--- src/rtl/line_drawer_stream.sv ---
// Streaming Bresenham line rasteriser with clipping, dash patterning
// and output backpressure; one pixel per accepted output transfer.
module line_drawer_stream #(
  parameter int COORD_W = 10,
  parameter int COLOR_W = 12,
  parameter int X_MAX   = 639,
  parameter int Y_MAX   = 479,
  parameter int DASH_W  = 16
) (
  input  logic               clk,
  input  logic               rst,
  input  logic [COORD_W-1:0] x1_in,
  input  logic [COORD_W-1:0] y1_in,
  input  logic [COORD_W-1:0] x2_in,
  input  logic [COORD_W-1:0] y2_in,
  input  logic [COLOR_W-1:0] color,
  input  logic [DASH_W-1:0]  dash_pattern,
  input  logic               in_rts,
  output logic               in_rtr,
  output logic [COORD_W-1:0] out_x,
  output logic [COORD_W-1:0] out_y,
  output logic [COLOR_W-1:0] out_color,
  output logic               out_rts,
  input  logic               out_rtr,
  output logic               done
);

  localparam int EW = COORD_W + 2;
  localparam int IW = (DASH_W > 1) ? $clog2(DASH_W) : 1;

  localparam logic [COORD_W:0]   XLIM     = (COORD_W+1)'(X_MAX);
  localparam logic [COORD_W:0]   YLIM     = (COORD_W+1)'(Y_MAX);
  localparam logic [COORD_W-1:0] C_ONE    = COORD_W'(1);
  localparam logic [IW-1:0]      IDX_ONE  = IW'(1);
  localparam logic [IW-1:0]      IDX_LAST = IW'(DASH_W - 1);

  typedef enum logic [1:0] {
    IDLE,
    SETUP,
    DRAW
  } state_t;

  state_t state_q;

  logic [COORD_W-1:0] x1_q, y1_q, x2_q, y2_q;
  logic [COLOR_W-1:0] col_q;
  logic [DASH_W-1:0]  pat_q;

  logic [COORD_W-1:0] cx_q, cy_q;
  logic signed [EW-1:0] dx_q, dy_q, err_q;
  logic sxn_q, syn_q;
  logic [IW-1:0] idx_q;
  logic live_q;

  logic [COORD_W-1:0] out_x_q, out_y_q;
  logic [COLOR_W-1:0] out_col_q;
  logic out_rts_q, in_rtr_q, done_q;

  logic [COORD_W-1:0] absx_d, absy_d;
  logic signed [EW-1:0] e2_d, err_d;
  logic stepx_d, stepy_d;
  logic [COORD_W-1:0] cx_d, cy_d;
  logic [IW-1:0] idx_d;
  logic vis_d, end_d, out_free;

  always_comb begin
    absx_d = (x2_q >= x1_q) ? x2_q - x1_q : x1_q - x2_q;
    absy_d = (y2_q >= y1_q) ? y2_q - y1_q : y1_q - y2_q;

    // Both step decisions use the pre-update error term.
    e2_d    = err_q <<< 1;
    stepx_d = (e2_d >= dy_q);
    stepy_d = (e2_d <= dx_q);

    err_d = err_q;
    if (stepx_d) err_d = err_d + dy_q;
    if (stepy_d) err_d = err_d + dx_q;

    cx_d = cx_q;
    if (stepx_d) cx_d = sxn_q ? cx_q - C_ONE : cx_q + C_ONE;
    cy_d = cy_q;
    if (stepy_d) cy_d = syn_q ? cy_q - C_ONE : cy_q + C_ONE;

    idx_d = (idx_q == IDX_LAST) ? '0 : idx_q + IDX_ONE;

    vis_d = ({1'b0, cx_q} <= XLIM) &&
            ({1'b0, cy_q} <= YLIM) &&
            pat_q[idx_q];
    end_d = (cx_q == x2_q) && (cy_q == y2_q);

    out_free = !out_rts_q || out_rtr;
  end

  always_ff @(posedge clk or posedge rst) begin
    if (rst) begin
      state_q   <= IDLE;
      x1_q      <= '0;
      y1_q      <= '0;
      x2_q      <= '0;
      y2_q      <= '0;
      col_q     <= '0;
      pat_q     <= '0;
      cx_q      <= '0;
      cy_q      <= '0;
      dx_q      <= '0;
      dy_q      <= '0;
      err_q     <= '0;
      sxn_q     <= 1'b0;
      syn_q     <= 1'b0;
      idx_q     <= '0;
      live_q    <= 1'b0;
      out_x_q   <= '0;
      out_y_q   <= '0;
      out_col_q <= '0;
      out_rts_q <= 1'b0;
      in_rtr_q  <= 1'b1;
      done_q    <= 1'b0;
    end else begin
      done_q <= 1'b0;
      unique case (state_q)
        IDLE: begin
          if (in_rts && in_rtr_q) begin
            x1_q     <= x1_in;
            y1_q     <= y1_in;
            x2_q     <= x2_in;
            y2_q     <= y2_in;
            col_q    <= color;
            pat_q    <= dash_pattern;
            in_rtr_q <= 1'b0;
            state_q  <= SETUP;
          end
        end
        SETUP: begin
          dx_q    <= $signed({2'b00, absx_d});
          dy_q    <= -$signed({2'b00, absy_d});
          err_q   <= $signed({2'b00, absx_d}) - $signed({2'b00, absy_d});
          sxn_q   <= (x2_q < x1_q);
          syn_q   <= (y2_q < y1_q);
          cx_q    <= x1_q;
          cy_q    <= y1_q;
          idx_q   <= '0;
          live_q  <= 1'b1;
          state_q <= DRAW;
        end
        DRAW: begin
          if (out_rts_q && out_rtr) out_rts_q <= 1'b0;
          // Generator advances only when the output slot frees up.
          if (live_q && out_free) begin
            if (vis_d) begin
              out_x_q   <= cx_q;
              out_y_q   <= cy_q;
              out_col_q <= col_q;
              out_rts_q <= 1'b1;
            end
            if (end_d) begin
              live_q <= 1'b0;
            end else begin
              err_q <= err_d;
              cx_q  <= cx_d;
              cy_q  <= cy_d;
              idx_q <= idx_d;
            end
          end else if (!live_q && out_free) begin
            done_q   <= 1'b1;
            in_rtr_q <= 1'b1;
            state_q  <= IDLE;
          end
        end
        default: begin
          state_q  <= IDLE;
          in_rtr_q <= 1'b1;
        end
      endcase
    end
  end

  assign in_rtr    = in_rtr_q;
  assign out_x     = out_x_q;
  assign out_y     = out_y_q;
  assign out_color = out_col_q;
  assign out_rts   = out_rts_q;
  assign done      = done_q;

endmodule

--- config.mk ---
export PLATFORM = asap7
export DESIGN_NAME = line_drawer_stream
export DESIGN_NICKNAME = d
export VERILOG_FILES = /design/src/rtl/line_drawer_stream.sv
export SDC_FILE = /design/constraint.sdc
export NUM_CORES = 1
export LEC_CHECK = 0
export BUFFER_PORTS_ARGS = -buffer_cell BUFx2_ASAP7_75t_R
export CORE_MARGIN = 1
export CORE_UTILIZATION = 65
export CORNER = WC
export DETAILED_ROUTE_END_ITERATION = 10
export GPL_TIMING_DRIVEN = 0
export PLACE_DENSITY = 0.87
export SLEW_MARGIN = 0
export SYNTH_ARGS = -nofsm -noshare
export SYNTH_HDL_FRONTEND = slang
export SYNTH_SLANG_ARGS = --single-unit
--- constraint.sdc ---
# times in ps, capacitances in fF
create_clock -name clk -period 2510 [get_ports clk]
set_clock_uncertainty 15 [all_clocks]
set_input_delay 0 -clock clk [delete_from_list [all_inputs] [get_ports clk]]
set_output_delay 0 -clock clk [all_outputs]
set_load 3 [all_outputs]
--- asap7_excerpts/config.mk ---
# Excerpt of asap7/config.mk
# A value set with ?= is a default, which the design's own settings replace.
export DONT_USE_CELLS          = *x1p*_ASAP7* *xp*_ASAP7*
export DONT_USE_CELLS          += SDF* ICG*
export PLACE_DENSITY ?= 0.60
export MIN_ROUTING_LAYER       ?= M2
export MIN_CLK_ROUTING_LAYER   ?= M4
export MAX_ROUTING_LAYER       ?= M7
--- asap7_excerpts/tech.lef ---
# Excerpt of asap7/lef/asap7_tech_1x_201209.lef
LAYER M1
  TYPE ROUTING ;
  DIRECTION VERTICAL ;
  PITCH 0.036 ;
  WIDTH 0.018 ;
END M1
LAYER M2
  TYPE ROUTING ;
  DIRECTION HORIZONTAL ;
  WIDTH 0.018 ;
  PITCH 0.045 0.036 ;
END M2
LAYER M3
  TYPE ROUTING ;
  DIRECTION VERTICAL ;
  PITCH 0.036 ;
  WIDTH 0.018 ;
END M3
LAYER M4
  TYPE ROUTING ;
  DIRECTION HORIZONTAL ;
  PITCH 0.048 ;
  WIDTH 0.024 ;
END M4
LAYER M5
  TYPE ROUTING ;
  DIRECTION VERTICAL ;
  PITCH 0.048 ;
  WIDTH 0.024 ;
END M5
LAYER M6
  TYPE ROUTING ;
  DIRECTION HORIZONTAL ;
  PITCH 0.064 ;
  WIDTH 0.032 ;
END M6
LAYER M7
  TYPE ROUTING ;
  DIRECTION VERTICAL ;
  PITCH 0.064 ;
  WIDTH 0.032 ;
  TYPE ROUTING ;
  DIRECTION VERTICAL ;
END M7
# Excerpt of asap7/lef/asap7sc7p5t_28_R_1x_220121a.lef
SITE asap7sc7p5t
  CLASS CORE ;
  SIZE 0.054 BY 0.270 ;
END asap7sc7p5t
--- asap7_excerpts/setRC.tcl ---
# Excerpt of asap7/setRC.tcl
# Resistance in kohm and capacitance in fF, per um of wire. Final timing uses extracted values instead.
set_layer_rc -layer M2 -resistance 4.62311E-02 -capacitance 1.84542E-01
set_layer_rc -layer M3 -resistance 3.63251E-02 -capacitance 1.53955E-01
set_layer_rc -layer M4 -resistance 2.03083E-02 -capacitance 1.89434E-01
set_layer_rc -layer M5 -resistance 1.93005E-02 -capacitance 1.71593E-01
set_layer_rc -layer M6 -resistance 1.18619E-02 -capacitance 1.76146E-01
set_layer_rc -layer M7 -resistance 1.25311E-02 -capacitance 1.47030E-01
set_wire_rc -signal -resistance 3.23151E-02 -capacitance 1.73323E-01
set_wire_rc -clock -resistance 5.13971E-02 -capacitance 1.44549E-01
--- asap7_excerpts/cells.lib ---
/* Parts of the Liberty data used for synthesis and timing (excerpt, values as in the source). It
   holds, for a selection of cell families, the type with the most instances after synthesis of run
   1. It also covers part of the worst setup path after layout of run 1. Some of that path's arcs
   have their delay table, in full. Of an arc's conditions, only those that set its delay on the
   path are kept. Units and nominal conditions, the same in each file, are given once. Other cells,
   attributes and tables are omitted. */
/* asap7/lib/NLDM/asap7sc7p5t_INVBUF_RVT_SS_nldm_220122.lib.gz */
library (asap7sc7p5t_INVBUF_RVT_SS_nldm_211120) {
  delay_model : table_lookup;
  capacitive_load_unit (1,ff);
  leakage_power_unit : "1pW";
  time_unit : "1ps";
  voltage_unit : "1V";
  nom_temperature : 100;
  nom_voltage : 0.63;
  operating_conditions (PVT_0P63V_100C) {
    process : 1;
    temperature : 100;
    voltage : 0.63;
  }
  cell (INVx1_ASAP7_75t_R) {
    area : 0.04374;
    leakage_power () {
      value : 707.158;
    }
    pin (Y) {
      direction : output;
      function : "!A";
    }
    pin (A) {
      direction : input;
      capacitance : 0.578766;
    }
  }
}
/* asap7/lib/NLDM/asap7sc7p5t_OA_RVT_SS_nldm_211120.lib.gz */
library (asap7sc7p5t_OA_RVT_SS_nldm_211120) {
  cell (OA21x2_ASAP7_75t_R) {
    area : 0.10206;
    leakage_power () {
      value : 2495.68;
    }
    pin (Y) {
      direction : output;
      function : "(A1 * B) + (A2 * B)";
    }
    pin (A1) {
      direction : input;
      capacitance : 0.513005;
    }
    pin (A2) {
      direction : input;
      capacitance : 0.542924;
    }
    pin (B) {
      direction : input;
      capacitance : 0.531608;
    }
  }
}
/* asap7/lib/NLDM/asap7sc7p5t_SEQ_RVT_SS_nldm_220123.lib */
library (asap7sc7p5t_SEQ_RVT_SS_nldm_220123) {
  cell (DFFASRHQNx1_ASAP7_75t_R) {
    area : 0.37908;
    leakage_power () {
      value : 4004.39;
    }
    pin (QN) {
      direction : output;
      function : "IQN";
    }
    pin (CLK) {
      direction : input;
      capacitance : 0.433982;
    }
    pin (D) {
      direction : input;
      capacitance : 0.527811;
    }
    pin (RESETN) {
      direction : input;
      capacitance : 0.704025;
    }
    pin (SETN) {
      direction : input;
      capacitance : 1.02641;
    }
    ff (IQN,IQNN) {
      clear : "!SETN";
      clocked_on : "CLK";
      next_state : "!D";
      preset : "!RESETN";
    }
  }
}
/* asap7/lib/NLDM/asap7sc7p5t_SIMPLE_RVT_SS_nldm_211120.lib.gz */
library (asap7sc7p5t_SIMPLE_RVT_SS_nldm_211120) {
  lu_table_template (delay_template_7x7_x1) {
    variable_1 : input_net_transition;
    variable_2 : total_output_net_capacitance;
  }
  cell (MAJx2_ASAP7_75t_R) {
    area : 0.13122;
    pin (Y) {
      direction : output;
      function : "(A * B) + (A * C) + (B * C)";
      timing () {
        related_pin : "B";
        timing_sense : positive_unate;
        timing_type : combinational;
        when : "(A * !C)";
        cell_fall (delay_template_7x7_x1) {
          index_1 ("5, 10, 20, 40, 80, 160, 320");
          index_2 ("1.44, 2.88, 5.76, 11.52, 23.04, 46.08, 92.16");
          values ( \
            "43.921, 49.368, 58.2613, 73.5999, 102.261, 158.441, 270.277", \
            "45.0051, 50.4437, 59.3336, 74.6846, 103.337, 159.528, 271.345", \
            "47.5183, 52.9743, 61.8522, 77.1974, 105.86, 162.059, 273.874", \
            "53.4708, 59.0112, 67.9076, 83.2399, 111.846, 168.111, 279.855", \
            "64.5474, 70.1343, 79.0378, 94.4607, 123.116, 179.303, 291.113", \
            "80.3838, 86.2804, 95.6662, 111.516, 140.665, 196.796, 308.564", \
            "101.605, 108.116, 117.802, 134.197, 163.484, 220.198, 332.171" \
          );
        }
      }
    }
    pin (A) {
      direction : input;
      capacitance : 0.55588;
    }
    pin (B) {
      direction : input;
      capacitance : 1.04623;
    }
    pin (C) {
      direction : input;
      capacitance : 0.882621;
    }
  }
  cell (NAND2x1_ASAP7_75t_R) {
    area : 0.08748;
    leakage_power () {
      value : 1019.9;
    }
    pin (Y) {
      direction : output;
      function : "(!A) + (!B)";
    }
    pin (A) {
      direction : input;
      capacitance : 0.924899;
    }
    pin (B) {
      direction : input;
      capacitance : 0.924444;
    }
  }
  cell (XNOR2x2_ASAP7_75t_R) {
    area : 0.16038;
    leakage_power () {
      value : 3279.96;
    }
    pin (Y) {
      direction : output;
      function : "(A * B) + (!A * !B)";
      timing () {
        related_pin : "B";
        timing_sense : positive_unate;
        timing_type : combinational;
        when : "A";
        cell_fall (delay_template_7x7_x1) {
          index_1 ("5, 10, 20, 40, 80, 160, 320");
          index_2 ("1.44, 2.88, 5.76, 11.52, 23.04, 46.08, 92.16");
          values ( \
            "39.8557, 45.4081, 54.4112, 69.826, 98.4285, 154.478, 266.099", \
            "41.0996, 46.6549, 55.6724, 71.0891, 99.7226, 155.732, 267.371", \
            "43.4133, 48.9818, 57.9701, 73.3971, 102.03, 158.066, 269.704", \
            "48.033, 53.5825, 62.5335, 77.9874, 106.598, 162.634, 274.243", \
            "56.0522, 61.7582, 70.9119, 86.4431, 114.905, 170.903, 282.531", \
            "67.5541, 73.6291, 83.2413, 99.2448, 128.425, 184.493, 296.091", \
            "83.1444, 89.8601, 100.138, 116.781, 146.148, 202.901, 314.231" \
          );
        }
      }
      timing () {
        related_pin : "B";
        timing_sense : negative_unate;
        timing_type : combinational;
        when : "!A";
        cell_fall (delay_template_7x7_x1) {
          index_1 ("5, 10, 20, 40, 80, 160, 320");
          index_2 ("1.44, 2.88, 5.76, 11.52, 23.04, 46.08, 92.16");
          values ( \
            "51.3078, 56.915, 65.9731, 81.4372, 110.101, 166.17, 277.841", \
            "52.9318, 58.5412, 67.5719, 83.0683, 111.733, 167.797, 279.48", \
            "55.9515, 61.5495, 70.5937, 86.0931, 114.759, 170.833, 282.501", \
            "61.3654, 66.9726, 76.0082, 91.496, 120.165, 176.244, 287.913", \
            "69.093, 74.6678, 83.7015, 99.2027, 127.833, 183.915, 295.574", \
            "80.7825, 86.3606, 95.3609, 110.77, 139.363, 195.42, 307.062", \
            "97.6364, 103.203, 112.251, 127.734, 156.332, 212.305, 323.952" \
          );
        }
      }
    }
    pin (A) {
      direction : input;
      capacitance : 0.902191;
    }
    pin (B) {
      direction : input;
      capacitance : 0.858791;
    }
  }
}
# == The excerpt's cells in the synthesized netlist of run 1 ==
# synth_cells_by_type
cell_type,count,area_um2
DFFASRHQNx1,164,62.169
INVx1,145,6.342
OA21x2,143,14.595
NAND2x1,127,11.110
XNOR2x2,98,15.717
MAJx2,33,4.330
other types (46),679,71.865
total,1389,186.128

# == Worst setup path after layout of run 1, arc by arc ==
# Extracted parasitics: loads include the wires, and delays are computed at the effective capacitance, not at the whole load.
# layout_path_start
path_type,register to register
launch_clock_arrival_ps,128.8
# layout_path_arcs
cell_type,pins,edge_in_out,input_wire_delay_ps,input_slew_ps,fanout,load_cap_fF,cell_delay_ps
DFFASRHQNx1,CLK to QN,rise to fall,0.0,24.0,3,2.91,110.9
INVx1,A to Y,fall to rise,0.3,60.6,5,5.31,59.9
FAx1,B to CON,rise to fall,0.5,88.5,2,2.53,66.2
MAJx2,B to Y,fall to fall,0.1,76.4,2,1.22,62.7
AO21x1,A2 to Y,fall to fall,0.1,19.5,1,0.62,31.9
INVx1,A to Y,fall to rise,0.0,14.1,1,1.53,18.4
FAx1,CI to CON,rise to fall,0.2,26.6,2,2.06,39.1
MAJx2,C to Y,fall to fall,0.2,61.3,1,1.16,54.5
MAJx2,C to Y,fall to fall,0.1,19.5,2,2.18,48.2
MAJx2,C to Y,fall to fall,0.2,25.0,1,1.01,45.3
MAJx2,C to Y,fall to fall,0.1,17.1,1,0.95,42.8
XNOR2x2,B to Y,fall to fall,0.1,18.0,1,1.12,41.7
NAND2x1,B to Y,fall to rise,0.1,17.4,1,1.12,19.2
XNOR2x2,B to Y,rise to fall,0.1,31.3,7,4.91,70.8
OA211x2,A2 to Y,fall to fall,0.5,37.6,1,0.56,53.8
OA211x2,A1 to Y,fall to fall,0.1,19.8,1,0.68,49.0
OR3x1,B to Y,fall to fall,0.1,20.4,1,1.35,50.4
XOR2x2,A to Y,fall to rise,0.2,26.4,1,0.79,51.8
OA21x2,A2 to Y,rise to rise,0.1,15.3,1,0.63,29.6
AO32x1,B2 to Y,rise to rise,0.1,17.9,1,0.64,35.3
BUFx3,A to Y,rise to rise,0.0,21.1,1,0.61,25.4
# layout_path_end
arrival_ps,1138.7
required_ps,2591.9
path_slack_ps,1453.2

==> reports/metrics.yaml, run 1 <==
placed_design:
  place_congestion: 0.618
  dpl.hpwl_um: 3360
  dpl_cell_area_sq_um: 206
  port_buffers: 106
  dp.cells: 1786
synth:
  synth_ff_type: "DFFASRHQNx1"
  ys_types: 52
  synthTopCellsByArea: "DFFASRHQNx1 33%, XNOR2x2 8.4%, OA21x2 7.8%"
  avgSynthCellArea_sq_um: 0.134
  ys_seq_elements: 164
  netlist_area_sq_um: 186
  synth_warnings: 1
  synth-async-reset-ratio_pct: 100
  synthCells: 1389
  synth_top_area_share_pct: 33.4
  ys_seq_area_share_pct: 33.4
  synth_top_area_cell: "DFFASRHQNx1"
setup_path:
  r2r_end: "err_q[10]"
  rr_worst_depth: 20
  critPathLaunchType: "flip-flop"
  arrival_ps: 1139
  critPathKind: "flip-flop to flip-flop"
  crit_start: "err_q[1]"
  cp.required_ps: 2592
  endpoint_kind: "flip-flop"
  rrSetupSlack_ps: 1453
  r2r-start: "err_q[1]"
  cp-endpoint: "err_q[10]"
  critPathMaxFanout: 7
grt:
  grt_overflow: 0
  grt_pass1_wl_um: 8430
  grt_max_degree: 41
  track_usage_pct: 18.8
  grt_pass1_vias: 15400
cts:
  cts_hold_buf: 311
  clk_pin_slew_ps: 27
  cts_max_level: 4
  cts_setup_buffers: 0
  cts_made_buffers: 17
  cts_tree: "done"
  clkSinkCount: 164
  cts_buffer_depth: 2
  cts_resized: 0
  clkLatencyLatePin_ps: 137
  clockRootBuffer: "BUFx4"
detailed_routing:
  dr.pass1.iters: 4
  via_count: 17200
  wl_per_cell_um: 2.65
  antenna_violating_nets_post_route: 0
  drc: 0
  routed_wl_um: 5650
  drt_iter0_drc: 587
  via_per_inst: 8.07
final_layout:
  layout-area-overhead-vs-synth_pct: 25.9
  instances_no_fill: 2129
  nNetsFinal: 2073
  num_antenna_cells: 0
  seq_area_sq_um: 62.2
  final_cell_mix: "491 x BUFx2, 164 x DFFASRHQNx1, 164 x TIEHIx1"
  fill_cells: 1109
  drive_gt1_share_pct: 51.7
  multiInputGateArea_sq_um: 111
  mostFrequentLayoutCell: "BUFx2"
  design_area_sq_um: 234
die:
  die_h_um: 18.9
  die_w_um: 18.9
  die_area_sq_um: 358
  start_util_pct: 66.0
  core_sq_um: 282
  rows: 62
  ios: 107
timing:
  setup_viol: 0
  final-max-slew-violation-count: 0
  final-hold-violation-count: 0
  rsz0062_at_grt: "no"
  post-route-period-util_pct: 42.1
  final.setup.tns_ps: 0
  finalCriticalPeriod_ps: 1057
  slew_headroom_pct: 43.0
  tightest_slew_ps: 182
  clock.fmax_mhz: 946
flow_run:
  maxCapViolCount: 0
min_path:
  hold_path.class: "primary input to flip-flop"
status:
  outcome: "finished, final reports clean"
## layer usage
layer | wire, um | track usage, % | vias up
M7 | 0 | 0 | -
M6 | 14 | 0 | 0
M5 | 322 | 6.88 | 12
M4 | 954 | 6.98 | 372
M3 | 2870 | 40.3 | 2123
M2 | 1480 | 37.8 | 8885
M1 | - | - | 5796
## sequential cells by signal, summed over array words and instances, names as in the netlist, 10 cells and up
signal,count
err_q,11
out_x,10
pat_q,16
x1_q,10
y2_q,10
out_color,12
cy_q,10
dy_q,11
dx_q,10
col_q,12
cx_q,10
out_y,10
x2_q,10
y1_q,10
## kinds of logic (layout without fill, tap and decap cells)
family          after synthesis  count (layout)  share of synthesized area, %
compound gates              427             427                          26.4
xor+xnor                    117             117                          10.1
fa+ha+maj                    42              42                          3.31
buf+inv                     228             681                          6.89
flops                       164             164                          33.4
other cells                   1             164                        0.0235
simple gates                410             410                          19.8
## stage by stage
stage               hold WS, ps  util (%)  setup WS, ps
floorplan                -0.154         -          1499
global placement           25.2      72.5          1241
detailed placement         15.0      73.0          1467
CTS                        1.68      83.1          1457
global route               3.63      83.1          1434
finish                     3.06      83.1          1453
## cells in the mapped netlist (3+ instances only)
library cell,n
NOR2x1,36
AND4x2,3
OAI21x1,28
XNOR2x2,98
OR2x2,67
OR3x1,29
XOR2x2,16
FAx1,9
OR4x1,10
OR5x1,3
NAND2x1,127
XNOR2x1,3
INVx1,145
AND2x2,62
AO22x1,10
AOI22x1,6
AND3x1,41
AND5x1,5
AO21x1,89
AO222x2,3
AND4x1,24
BUFx2,73
DFFASRHQNx1,164
AO221x1,24
MAJx2,33
AOI221x1,4
OA211x2,48
OA31x2,7
AOI21x1,23
OA21x2,143
OA22x2,4
BUFx3,5
OAI22x1,6
AO211x2,4
AOI211x1,8
AO32x1,9
## cell type report
class / count / share of cell area (%)
buffer: 81 / 2.68
multi-input combinational: 996 / 47.4
clock inverter: 10 / 0.635
inverter: 147 / 2.81
sequential: 164 / 26.5
tap: 124 / 1.54
tie: 164 / 3.06
clock buffer: 22 / 1.78
timing repair buffer: 421 / 13.5
## worst max-delay path, stage by stage, from the launching register on
cell	delay, ps
DFFASRHQNx1	111
INVx1	60
FAx1	66
MAJx2	63
AO21x1	32
INVx1	18
FAx1	39
MAJx2	54
MAJx2	48
MAJx2	45
MAJx2	43
XNOR2x2	42
NAND2x1	19
XNOR2x2	71
OA211x2	54
OA211x2	49
OR3x1	50
XOR2x2	52
OA21x2	30
AO32x1	35
BUFx3	25
## how the worst min path moves through the flow
stage / startpoint / to / slack [ps] / cells after the start
3_5_place_dp: rst / cy_q[8] / 15 / 2
6_report: out_rtr / done / 3 / 7
5_1_grt: out_rtr / done / 4 / 7
4_1_cts: out_rtr / done / 2 / 7
2_1_floorplan: y1_in[0] / y1_q[0] / -0.2 / 1
3_3_place_gp: dash_pattern[6] / pat_q[6] / 25 / 2
Power of run 1 is not shown: default switching activity piles up to over one toggle a cycle in this logic, so the estimate is an artifact.
==> inputs of run 2 (changes only) <==
CORE_UTILIZATION = 56   (was 65)
PLACE_DENSITY = 0.8   (was 0.87)
clock period = 934 ps   (was 2510 ps; I/O delays follow)
==> run 2 against run 1 <==
Against the previous run:
- die area is 14% higher
- via count is 4.1% lower
- non-clock buffer count is 40 higher
- sequential share of layout area is 0.51 points lower
- flip-flop and latch count stayed put
- maximum frequency is 13% higher
- critical path depth is 1 lower
- wire length is 8.3% lower
- global-route usage is 3.7 points lower
- utilization is 11 points lower
- clock-buffer cell count is 4 lower
- critical path type unchanged
- critical endpoint unchanged
- highest routed layer is now M7
==> reports/metrics.yaml, run 2 (synthesis gave the netlist of run 1 again) <==
grt:
  grt_overflow: 0
  track_usage_pct: 15.0
  grt_max_degree: 58
  grt_pass1_vias: 14600
  grt_pass1_wl_um: 7740
cts:
  cts_buffer_depth: 2
  clkSinkCount: 164
  cts_made_buffers: 17
  cts_max_level: 4
  clockRootBuffer: "BUFx4"
  cts_tree: "done"
  clkLatencyLatePin_ps: 137
  clk_pin_slew_ps: 30
final_layout:
  final_cell_mix: "524 x BUFx2, 164 x DFFASRHQNx1, 164 x TIEHIx1"
  mostFrequentLayoutCell: "BUFx2"
  multiInputGateArea_sq_um: 111
  nNetsFinal: 2113
  fill_cells: 1416
  largest_reg_flops: 16
  seq_area_sq_um: 62.2
  layout-area-overhead-vs-synth_pct: 28.3
  drive_gt1_share_pct: 53.3
  top_register: "pat_q"
  num_antenna_cells: 0
timing:
  final-max-slew-violation-count: 0
  rsz0062_at_grt: "yes"
  fin_hold_ws_ps: 8.61
  post-route-period-util_pct: 99.7
  final-hold-violation-count: 0
  finalCriticalPeriod_ps: 931
  setup_viol: 0
  final.setup.tns_ps: 0
  tightest_slew_ps: 178
  layout_setup_ws_ps: 2.69
  slew_headroom_pct: 44.4
  clock.fmax_mhz: 1070
detailed_routing:
  via_per_inst: 7.56
  antenna_violating_nets_post_route: 0
  via_count: 16500
  routed_wl_um: 5180
  wl_per_cell_um: 2.38
  dr.pass1.iters: 5
  drt_iter0_drc: 562
  drc: 0
die:
  die_h_um: 20.2
  core_sq_um: 329
  die_w_um: 20.2
  ios: 107
  start_util_pct: 56.5
  die_area_sq_um: 409
  rows: 67
status:
  outcome: "finished, final reports clean"
setup_path:
  critPathMostFrequentCell: "MAJx2"
  critPathMaxFanout: 5
  critPathLaunchType: "flip-flop"
  crit_family: "adder cells"
  crit_buf_inv: 2
  cp.required_ps: 1023
  critPathKind: "flip-flop to flip-flop"
  arrival_ps: 1020
  cpMaxStageDelayCell: "DFFASRHQNx1"
  critPathMaxStageDelay_ps: 107
  worstPathCellList: "INVx2 -> FAx1 -> MAJx2 -> AO21x1 -> INVx2 -> FAx1 -> MAJx2 -> MAJx2 -> MAJx2 -> MAJx2 -> XNOR2x2 -> NAND2x1 -> XNOR2x2 -> OA211x2 -> OA211x2 -> OR3x1 -> XOR2x2 -> OA21x2 -> AO32x1"
  endpoint_kind: "flip-flop"
min_path:
  hold_path.class: "primary input to flip-flop"
placed_design:
  place_congestion: 0.631
  dpl.hpwl_um: 3390
  port_buffers: 106
  post-place-ws_ps: -91.5
flow_run:
  maxCapViolCount: 0
==> run 2: through the flow <==
step | util [%] | cell area (sq um) | std cells
final | 72.5 | 239 | 2179
after global routing | 72.5 | 239 | 2179
after CTS | 72.0 | 237 | 2157
after detailed placement | 62.6 | 206 | 1795
after global placement | 62.2 | 205 | 1792
after floorplan | - | 193 | 1552
==> run 2: worst min-delay path, stage by stage <==
cell and delay, ps:
BUFx2 19, BUFx2 22, BUFx2 23, INVx1 13, BUFx2 30, NOR2x1 15, BUFx2 26, OAI21x1 12
BUFx2 27
==> run 2: what timing repair did <==
| item | CTS | global route |
|---|---|---|
| hold buffers | 311 | 1 |
| gates cloned | 0 | 0 |
| gates resized for setup | 13 | 13 |
| hold endpoints to repair | 237 | 1 |
| endpoints found under the setup margin | 3 | 3 |
| setup buffers | 22 | 21 |
| pin swaps | 15 | 21 |
==> run 2: final timing paths <==
check / start / end / slack [ps] / cells past startpoint
worst max-delay path: err_q[1] / err_q[10] / 3 / 19
worst min-delay path: in_rts / in_rtr / 9 / 9
worst max register to register: err_q[1] / err_q[10] / 3 / 19
worst min register to register: out_y[9] / out_y[9] / 81 / 1
max in group asynchronous: rst / cy_q[2] / 649 / 9
min in group asynchronous: rst / x1_q[4] / 23 / 7
==> run 2: routing by layer <==
layer  GRT usage, %  routed length (um)
M2             32.9                1600
M3             33.0                2690
M4             3.78                 757
M5             2.99                 127
M6                0                   0
M7                0                   1
==> run 2: final cells by class <==
class                   instances  area share [%]
clock buffers                  18            1.50
repair buffers                464            14.6
clock inverters                14            1.20
flip-flops and latches        164            26.0
plain buffers                  78            2.65
tie cells                     164            3.00
well taps                     134            1.64
multi-input cells             996            46.6
inverters                     147            2.84
Power of run 2 is left out for the same reason.
==> inputs of run 3 (changes only) <==
ABC_AREA = 1   (was not set)
ABC_CLOCK_PERIOD_IN_PS = 934   (was not set)
PLACE_DENSITY = 0.79   (was 0.8)
==> run 3 against run 2 <==
Against the previous run:
- final cell count grew 17%
- non-clock buffer count is 12 higher
- critical path depth up 1
- utilization is 1.6 points lower
- highest routed layer is now M5
- flip-flop and latch count unchanged
- clock-buffer cell count up 5
==> reports/metrics.yaml, run 3 <==
status:
  outcome: "finished, final reports clean"
synth:
  synth_adder_area_share_pct: 1.43
  synth_top_area_cell: "DFFASRHQNx1"
  synth-simple-area-share_pct: 27.1
  synth-async-reset-ratio_pct: 100
  synthCells: 1746
  synthXorXnorAreaFrac_pct: 7.71
  netlist_area_sq_um: 210
  ys_seq_area_share_pct: 29.6
  ys_seq_elements: 164
  synth_compound_area_share_pct: 25.4
  ys_types: 45
  synth_warnings: 1
  synth_top_area_share_pct: 29.6
  synth_commonest_cells: "260 x NOR2x1, 252 x INVx1, 208 x AO21x1, 184 x NAND2x1, 164 x DFFASRHQNx1"
  synth.most_common_cell: "NOR2x1"
  synthTopCellsByArea: "DFFASRHQNx1 30%, NOR2x1 11%, AO21x1 8.6%"
  synth_ff_type: "DFFASRHQNx1"
  synth_comb_area_leader: "simple AND/OR/NAND/NOR gates"
  avgSynthCellArea_sq_um: 0.120
placed_design:
  dpl.hpwl_um: 3760
  place_congestion: 0.612
  post-place-ws_ps: 31.4
  port_buffers: 106
timing:
  post-route-period-util_pct: 96.3
  final-max-slew-violation-count: 0
  layout_setup_ws_ps: 35.0
  clock.fmax_mhz: 1110
  final-hold-violation-count: 0
  fin_hold_ws_ps: 5.66
  tightest_slew_ps: 143
  finalCriticalPeriod_ps: 899
  rsz0062_at_grt: "no"
  final.setup.tns_ps: 0
  slew_headroom_pct: 55.3
  setup_viol: 0
die:
  rows: 71
  die_h_um: 21.4
  core_sq_um: 371
  die_area_sq_um: 457
  ios: 107
  die_w_um: 21.4
  start_util_pct: 56.8
final_layout:
  num_antenna_cells: 0
  nNetsFinal: 2478
  top_register: "pat_q"
  layout-area-overhead-vs-synth_pct: 25.0
  drive_gt1_share_pct: 34.4
  fill_cells: 1713
  largest_reg_flops: 16
  mostFrequentLayoutCell: "BUFx2"
  final_cell_mix: "535 x BUFx2, 260 x NOR2x1, 251 x INVx1"
detailed_routing:
  drc: 0
  via_per_inst: 7.02
  wl_per_cell_um: 2.19
  antenna_violating_nets_post_route: 0
  routed-wl-m3_um: 2980
  drt_iter0_drc: 329
  m4_length_um: 743
  dr.max_layer_used: "M5"
  wl_m2_um: 1740
  dr.pass1.iters: 4
  routed_wl_um: 5590
  via_count: 17900
setup_path:
  endpoint_kind: "flip-flop"
  critPathLaunchType: "flip-flop"
  cp.required_ps: 1017
  arrival_ps: 982
  critPathMaxFanout: 10
  critPathKind: "flip-flop to flip-flop"
cts:
  cts_buffer_depth: 2
  clkLatencyLatePin_ps: 133
  clockRootBuffer: "BUFx4"
  clkSinkCount: 164
  cts_made_buffers: 17
  clk_pin_slew_ps: 26
  cts_max_level: 4
  cts_tree: "done"
grt:
  grt_overflow: 0
  grt_max_degree: 58
  grt_pass1_wl_um: 8710
  track_usage_pct: 15.0
  grt_pass1_vias: 17000
flow_run:
  maxCapViolCount: 0
min_path:
  hold_path.class: "primary input to flip-flop"
-- run 3: cell families (layout without fill, tap and decap cells) --
kind of cell,Yosys count,count (layout)
other,1,164
XOR/XNOR,101,101
flip-flops,164,164
buffers and inverters,346,847
AND/OR/NAND/NOR,606,606
adder cells (fa/ha/maj),18,18
AO/OA/AOI/OAI,510,510
-- run 3: final timing paths --
path                               from          to  slack (ps)  cells past startpoint
worst max-delay path            y1_q[3]    err_q[8]          35                     20
min in group asynchronous           rst     dy_q[6]           8                      7
worst min register to register  dy_q[1]     dy_q[1]          69                      1
max in group asynchronous           rst    out_x[2]         664                      9
worst max register to register  y1_q[3]    err_q[8]          35                     20
worst min-delay path            out_rtr  state_q[1]           6                      8
-- run 3: metrics by stage --
step / util, % / instances / instance area [sq um]
detailed placement: 62.3 / 2160 / 231
CTS: 70.8 / 2546 / 262
floorplan: - / 1909 / 218
finish: 71.0 / 2552 / 263
global route: 71.0 / 2552 / 263
global placement: 61.9 / 2157 / 229
-- run 3: timing repair --
action,in CTS,in global routing
setup buffers,0,6
hold buffers,354,0
setup endpoints to repair,0,3
hold endpoints to repair,239,0
resized for setup,0,2
-- run 3: critical path, cell delays in order (launching register included) --
cell and delay, ps:
DFFASRHQNx1 119, INVx1 50, NAND2x1 36, NAND2x1 54, NOR2x2 35, AOI21x1 39
NOR2x2 52, NOR2x2 34, BUFx12f 38, NAND2x1 17, NAND2x1 36, NAND2x1 22
NAND2x1 44, FAx1 43, INVx1 48, NAND3x1 28, AOI21x1 45, AOI21x1 29
OAI21x1 24, AOI21x1 22, AOI21x1 23
-- run 3: routing by layer --
layer  vias up  GRT usage [%]
M7           -              0
M2        9622           32.2
M1        6679              -
M5           0           2.77
M6           0              0
M3        1448           33.4
M4         156           4.18
-- run 3: final cells by class --
| cell class | instances | area (sq um) | share of cell area, % |
|---|---|---|---|
| Clock inverter | 9 | 1.40 | 0.532 |
| Buffer | 85 | 7.10 | 2.70 |
| Tie cell | 164 | 7.17 | 2.73 |
| Timing Repair Buffer | 469 | 35.3 | 13.4 |
| Tap cell | 142 | 4.14 | 1.57 |
| Clock buffer | 23 | 4.40 | 1.67 |
| Sequential cell | 164 | 62.2 | 23.6 |
| Inverter | 261 | 11.6 | 4.42 |
| Multi-Input combinational cell | 1235 | 130 | 49.3 |
Power of run 3 is left out for the same reason.
